**config.mk**
```make
export PLATFORM = asap7
export DESIGN_NAME = zlib_wrap
export DESIGN_NICKNAME = d
export VERILOG_FILES = /design/src/rtl/png_pkg.sv /design/src/rtl/byte_oreg.sv /design/src/rtl/zlib_wrap.sv
export SDC_FILE = /design/constraint.sdc
export NUM_CORES = 1
export LEC_CHECK = 0
export ABC_AREA = 1
export BUFFER_PORTS_ARGS = -buffer_cell BUFx2_ASAP7_75t_R
export CORE_UTILIZATION = 45
export CORNER = WC
export CTS_CLUSTER_SIZE = 16
export DETAILED_ROUTE_END_ITERATION = 16
export PLACE_DENSITY = 0.67
export RECOVER_POWER = 25
export SYNTH_ARGS = -nofsm -noshare
export SYNTH_HDL_FRONTEND = slang
export SYNTH_SLANG_ARGS = --single-unit
```
**constraint.sdc**
```tcl
# times in ps, capacitances in fF
create_clock -name clk -period 390 [get_ports clk]
set_input_delay 78 -clock clk [delete_from_list [all_inputs] [get_ports clk]]
set_output_delay 78 -clock clk [all_outputs]
set_load 2 [all_outputs]
```
**src/rtl/png_pkg.sv**
```systemverilog
// Shared definitions for the PNG IDAT path.
// Holds the zlib header constants, byte and word widths, the zlib_wrap
// state encoding, and a helper that picks one Adler-32 byte, MSB first.
package png_pkg;

    localparam int BYTE_WD    = 8;
    localparam int ADLER32_WD = 32;

    // CM=8 (deflate), CINFO=7 (32K window); FLG chosen so the 16-bit
    // header is a multiple of 31 with no preset dictionary.
    localparam logic [BYTE_WD-1:0] ZLIB_CMF = 8'h78;
    localparam logic [BYTE_WD-1:0] ZLIB_FLG = 8'h01;

    typedef enum logic [2:0] {
        ZW_IDLE = 3'd0,
        ZW_HDR0 = 3'd1,
        ZW_HDR1 = 3'd2,
        ZW_DATA = 3'd3,
        ZW_WADL = 3'd4,
        ZW_TRL  = 3'd5,
        ZW_FIN  = 3'd6
    } zw_state_e;

    // Byte idx of an Adler-32 word, idx 0 being the most significant byte.
    function automatic logic [BYTE_WD-1:0] adler_byte(
        input logic [ADLER32_WD-1:0] word,
        input logic [1:0]            idx
    );
        logic [BYTE_WD-1:0] b;
        case (idx)
            2'd0:    b = word[31:24];
            2'd1:    b = word[23:16];
            2'd2:    b = word[15:8];
            default: b = word[7:0];
        endcase
        return b;
    endfunction

endpackage

```
**src/rtl/byte_oreg.sv**
```systemverilog
// Single-stage valid/ready output register for an 8-bit byte plus a
// last flag.
// Ports:
//   clk, rstn          clock, asynchronous active-low reset
//   in_val/in_dat/in_lst  byte offered by the producer this cycle
//   ld                 register can take a new byte this cycle
//   out_val/out_dat/out_lst  registered byte towards the consumer
//   out_rdy            consumer accepts out_* this cycle
// Valid/ready: a byte moves on a rising edge where valid and ready are
// both high; while valid is high and ready is low, dat/lst/val hold.
module byte_oreg
    import png_pkg::*;
(
    input  logic               clk,
    input  logic               rstn,
    input  logic               in_val,
    input  logic [BYTE_WD-1:0] in_dat,
    input  logic               in_lst,
    output logic               ld,
    output logic               out_val,
    output logic [BYTE_WD-1:0] out_dat,
    output logic               out_lst,
    input  logic               out_rdy
);

    // The register may reload when it is empty or its byte leaves now.
    assign ld = !out_val || out_rdy;

    always_ff @(posedge clk or negedge rstn) begin
        if (!rstn) begin
            out_val <= 1'b0;
            out_dat <= '0;
            out_lst <= 1'b0;
        end else if (ld) begin
            out_val <= in_val;
            out_lst <= in_val && in_lst;
            if (in_val) begin
                out_dat <= in_dat;
            end
        end
    end

endmodule

```
**src/rtl/zlib_wrap.sv**
```systemverilog
// Wraps a raw deflate byte stream in a zlib container: CMF, FLG, the
// deflate bytes unchanged, then the Adler-32 checksum MSB first.
// Ports:
//   clk, rstn                  clock, asynchronous active-low reset
//   start_i                    frame start, taken only when idle
//   din_val_i/din_rdy_o/din_dat_i/din_lst_i  deflate byte input
//   adl_val_i/adl_dat_i        Adler-32 result {s2,s1}, pulse or held
//   dout_val_o/dout_rdy_i/dout_dat_o/dout_lst_o  registered zlib bytes
//   done_o                     one-cycle pulse after the last byte leaves
// Valid/ready: a byte moves on a rising edge where valid and ready are
// both high; while dout_val_o is high and dout_rdy_i is low, dout_* hold.
module zlib_wrap
    import png_pkg::*;
#(
    parameter logic [BYTE_WD-1:0] CMF = ZLIB_CMF,
    parameter logic [BYTE_WD-1:0] FLG = ZLIB_FLG
) (
    input  logic                  clk,
    input  logic                  rstn,
    input  logic                  start_i,
    input  logic                  din_val_i,
    output logic                  din_rdy_o,
    input  logic [BYTE_WD-1:0]    din_dat_i,
    input  logic                  din_lst_i,
    input  logic                  adl_val_i,
    input  logic [ADLER32_WD-1:0] adl_dat_i,
    output logic                  dout_val_o,
    input  logic                  dout_rdy_i,
    output logic [BYTE_WD-1:0]    dout_dat_o,
    output logic                  dout_lst_o,
    output logic                  done_o
);

    // The zlib header check bits require (CMF*256 + FLG) mod 31 == 0.
    if (((int'(CMF) * 256) + int'(FLG)) % 31 != 0) begin : g_bad_fcheck
        $error("zlib_wrap: CMF/FLG pair fails the zlib header check");
    end

    zw_state_e             state, state_nxt;
    logic [1:0]            cnt, cnt_nxt;
    logic [ADLER32_WD-1:0] adl_lat_r;
    logic                  adl_hit_r;
    logic                  done_nxt;

    logic                  ld;
    logic                  push_val;
    logic [BYTE_WD-1:0]    push_dat;
    logic                  push_lst;

    byte_oreg u_oreg (
        .clk     (clk),
        .rstn    (rstn),
        .in_val  (push_val),
        .in_dat  (push_dat),
        .in_lst  (push_lst),
        .ld      (ld),
        .out_val (dout_val_o),
        .out_dat (dout_dat_o),
        .out_lst (dout_lst_o),
        .out_rdy (dout_rdy_i)
    );

    always_ff @(posedge clk or negedge rstn) begin
        if (!rstn) begin
            state  <= ZW_IDLE;
            cnt    <= 2'd0;
            done_o <= 1'b0;
        end else begin
            state  <= state_nxt;
            cnt    <= cnt_nxt;
            done_o <= done_nxt;
        end
    end

    // First Adler value of a frame wins; the latch is re-armed in IDLE.
    always_ff @(posedge clk or negedge rstn) begin
        if (!rstn) begin
            adl_lat_r <= '0;
            adl_hit_r <= 1'b0;
        end else if (state == ZW_IDLE) begin
            adl_hit_r <= 1'b0;
        end else if (adl_val_i && !adl_hit_r) begin
            adl_lat_r <= adl_dat_i;
            adl_hit_r <= 1'b1;
        end
    end

    always_comb begin
        state_nxt = state;
        cnt_nxt   = cnt;
        push_val  = 1'b0;
        push_dat  = '0;
        push_lst  = 1'b0;
        din_rdy_o = 1'b0;
        done_nxt  = 1'b0;
        case (state)
            ZW_IDLE: begin
                if (start_i) state_nxt = ZW_HDR0;
            end
            ZW_HDR0: begin
                if (ld) begin
                    push_val  = 1'b1;
                    push_dat  = CMF;
                    state_nxt = ZW_HDR1;
                end
            end
            ZW_HDR1: begin
                if (ld) begin
                    push_val  = 1'b1;
                    push_dat  = FLG;
                    state_nxt = ZW_DATA;
                end
            end
            ZW_DATA: begin
                din_rdy_o = ld;
                if (din_val_i && ld) begin
                    push_val = 1'b1;
                    push_dat = din_dat_i;
                    if (din_lst_i) state_nxt = ZW_WADL;
                end
            end
            ZW_WADL: begin
                // adl_val_i this cycle is latched on the same edge, so
                // TRL can read adl_lat_r without an extra wait state.
                if (adl_hit_r || adl_val_i) begin
                    cnt_nxt   = 2'd0;
                    state_nxt = ZW_TRL;
                end
            end
            ZW_TRL: begin
                if (ld) begin
                    push_val = 1'b1;
                    push_dat = adler_byte(adl_lat_r, cnt);
                    push_lst = (cnt == 2'd3);
                    cnt_nxt  = cnt + 2'd1;
                    if (cnt == 2'd3) state_nxt = ZW_FIN;
                end
            end
            ZW_FIN: begin
                if (dout_val_o && dout_rdy_i) begin
                    done_nxt  = 1'b1;
                    state_nxt = ZW_IDLE;
                end
            end
            default: state_nxt = ZW_IDLE;
        endcase
    end

endmodule

```
==> out/results.ini <==
[status]
status=complete, but fails checks
violations=setup timing

[drt]
dr.pass1.iters=4
drtIter0Drc=37
drtAntennaViolNets=0
num_vias=3012
wl_m3_um=423
m2_length_um=339
drt_wl_total_um=864
wl_per_cell_um=1.66
wl_m4_um=74
drc=0
viasPerCell=5.79

[critical_path]
r2r_start=state[0]
start_kind=flip-flop
end_kind=flip-flop
reg2reg_slack_ps=-25
cp_cell_sequence=BUFx6f > BUFx12f > NAND2x2 > NOR2x2 > OR3x2 > BUFx6f > NAND2x1 > OA21x2
reg2reg_depth=8
critPathMostFrequentCell=BUFx6f
path_class=reg -> reg
path_max_fanout=8
cpPeakStageDelay_ps=106
arrival_ps=473
cp.required_ps=448
r2r-end=adl_lat_r[19]
worst_path_max_delay_cell=DFFASRHQNx1

[floorplan]
num_rows=35
initial_core_util=0.467
dieArea_sq_um=138
ioPinCount=59
core_area_sq_um=91.9
fp.dieW_um=11.8
die_h_um=11.8

[pwr]
p_leak_nw=575
power_density_nw_per_um2=13200
ir_drop_mv=3.53

[clock_network]
cts-root-buf=BUFx2
cts_hold_buf=0
cts_tree=done
cts_buffer_depth=2
cts_buffers=5
cts.htree.levels=2
cts.sinks=49
clk_pin_slew_worst_paths_ps=67
clk_latency_ps=85

[logic_synthesis]
async_reset_ff_frac=1.00
synth-seq-cells=49
yosysWarnings=1
synth_top_cell_area_share=0.433
syn-cell-area_sq_um=42.9
yosysUniqueCellTypes=27
synth_cells=297
avgSynthCellArea_sq_um=0.145
synthTopCellsByArea=DFFASRHQNx1 (43%), NAND2x1 (11%), OA21x2 (8.6%), NAND3x1 (5.6%), INVx1 (4.2%)
yosysTopAreaCell=DFFASRHQNx1
ys_seq_area_frac=0.433
synth_flop_cell=DFFASRHQNx1

[sta]
clock_skew_ps=9.46
layout_setup_ws_ps=-24.7
final.period_utilization=1.06
fin_crit_ps=415
max_clock_freq_mhz=2410
setup_viol_count_final=42
rsz0062_at_grt=yes
hold_viol_final=0
drv_slew=0
slew_headroom=0.440
worstMarginPinSlew_ps=179

[min_path]
min_path_type=in -> async

[grt]
grt_pass1_vias=2928
grt_remaining_overflow=0
gr-usage-m3=0.149
grt-busiest-layer=M2
grtUsagem4=0.0254
use_m2=0.182
grt_max_degree=27
grtUsageTotal=0.0767
grt_pass1_wl_um=1370

[run]
max-cap-violations=0

[placement]
hpwlAfterDp_um=610
gp_congestion=0.560
portBuffers=58
preCtsSetupSlack_ps=5.94

[cells_and_area]
num_antenna_cells=0
nFillCells=485
layout_common_cells=BUFx2 (86), DFFASRHQNx1 (49), TIEHIx1 (49)
layout_commonest_cell=BUFx2
area_delta_synth_final_pct=35.2
finish.utilization=0.632
drive_above_1_share=0.460
final_nets=497

[cells in the mapped netlist, types with 5 or more instances]
cell type,instances
NOR2x1,19
DFFASRHQNx1,49
AND3x1,8
OA21x2,36
INVx1,41
NAND3x1,15
NAND2x2,12
NAND2x1,54
OR3x1,5
AOI21x1,13
OAI21x1,8
[kinds of logic (layout without fill, tap and decap cells)]
kind of cell	count (synthesis)	after routing	share of synthesized area
flops	49	49	0.433
other cells	1	49	0.00102
buf+inv	56	161	0.0869
compound gates	69	69	0.179
simple gates	122	122	0.301
[how the worst max path moves through the flow]
stage               startpoint           endpoint  slack (ps)
CTS                   state[0]       adl_lat_r[5]         -25
global placement      state[2]       adl_lat_r[5]           6
detailed placement    state[0]  u_oreg.out_dat[3]           6
floorplan             state[0]  u_oreg.out_dat[3]           3
finish                state[0]      adl_lat_r[19]         -25
global route          state[2]       adl_lat_r[0]         -35
[final cells by class]
| cell class | instances | area (sq um) | area share |
|---|---|---|---|
| multi-input cells | 191 | 22.5 | 0.388 |
| flip-flops and latches | 49 | 18.6 | 0.320 |
| repair buffers | 110 | 10.1 | 0.174 |
| tie cells | 49 | 2.14 | 0.0369 |
| inverters | 44 | 2.06 | 0.0354 |
| well taps | 70 | 2.04 | 0.0351 |
| clock buffers | 6 | 0.569 | 0.00979 |
| clock inverters | 1 | 0.0729 | 0.00126 |
[worst max-delay path, delay by kind of cell, from the launching register on]
family | cells | cell delay [ps]
buffers and inverters | 3 | 113
AO/OA/AOI/OAI | 1 | 34
AND/OR/NAND/NOR | 4 | 132
flip-flops | 1 | 106
[timing repair]
| action | 4_1_cts | 5_1_grt |
|---|---|---|
| endpoints found under the setup margin | 36 | 45 |
| pin swaps | 7 | 16 |
| gates resized for setup | 33 | 37 |
| hold endpoints to repair | 0 | 0 |
| cloned | 3 | 0 |
| setup buffers | 19 | 15 |
[per-layer routing]
metal | vias to the layer above | part of all wire
M3 | 147 | 0.49
M7 | - | 0
M4 | 23 | 0.086
M5 | 0 | 0.030
M2 | 1646 | 0.39
M1 | 1196 | -
M6 | 0 | 0
[where the power goes]
group,internal (W),switching [W],total [W]
clock network,0.0000197,0.0000357,0.0000555
registers,0.000192,0.0000444,0.000237
logic,0.000235,0.000241,0.000476
total,0.000446,0.000321,0.000768
[flip-flops by register name (all words and copies together) (netlist names)]
signal,cells
u_oreg.out_dat,8
cnt,2
adl_lat_r,32
state,3
u_oreg.out_val,1
adl_hit_r,1
done_o,1
u_oreg.out_lst,1
[per-stage QoR]
| step | power, W | std cells | setup TNS, ps | instance area (sq um) | hold WS, ps |
|---|---|---|---|---|---|
| 2_1_floorplan | 0.000558 | 345 | 0 | 45.0 | 49.8 |
| 3_3_place_gp | 0.000603 | 478 | 0 | 51.3 | 96.2 |
| 3_5_place_dp | 0.000605 | 478 | 0 | 51.3 | 96.0 |
| 4_1_cts | 0.000716 | 506 | -904 | 55.1 | 10.2 |
| 5_1_grt | 0.000799 | 520 | -1200 | 58.1 | 4.42 |
| 6_report | 0.000768 | 520 | -763 | 58.1 | 9.90 |
(Power assumes the default switching activity.)
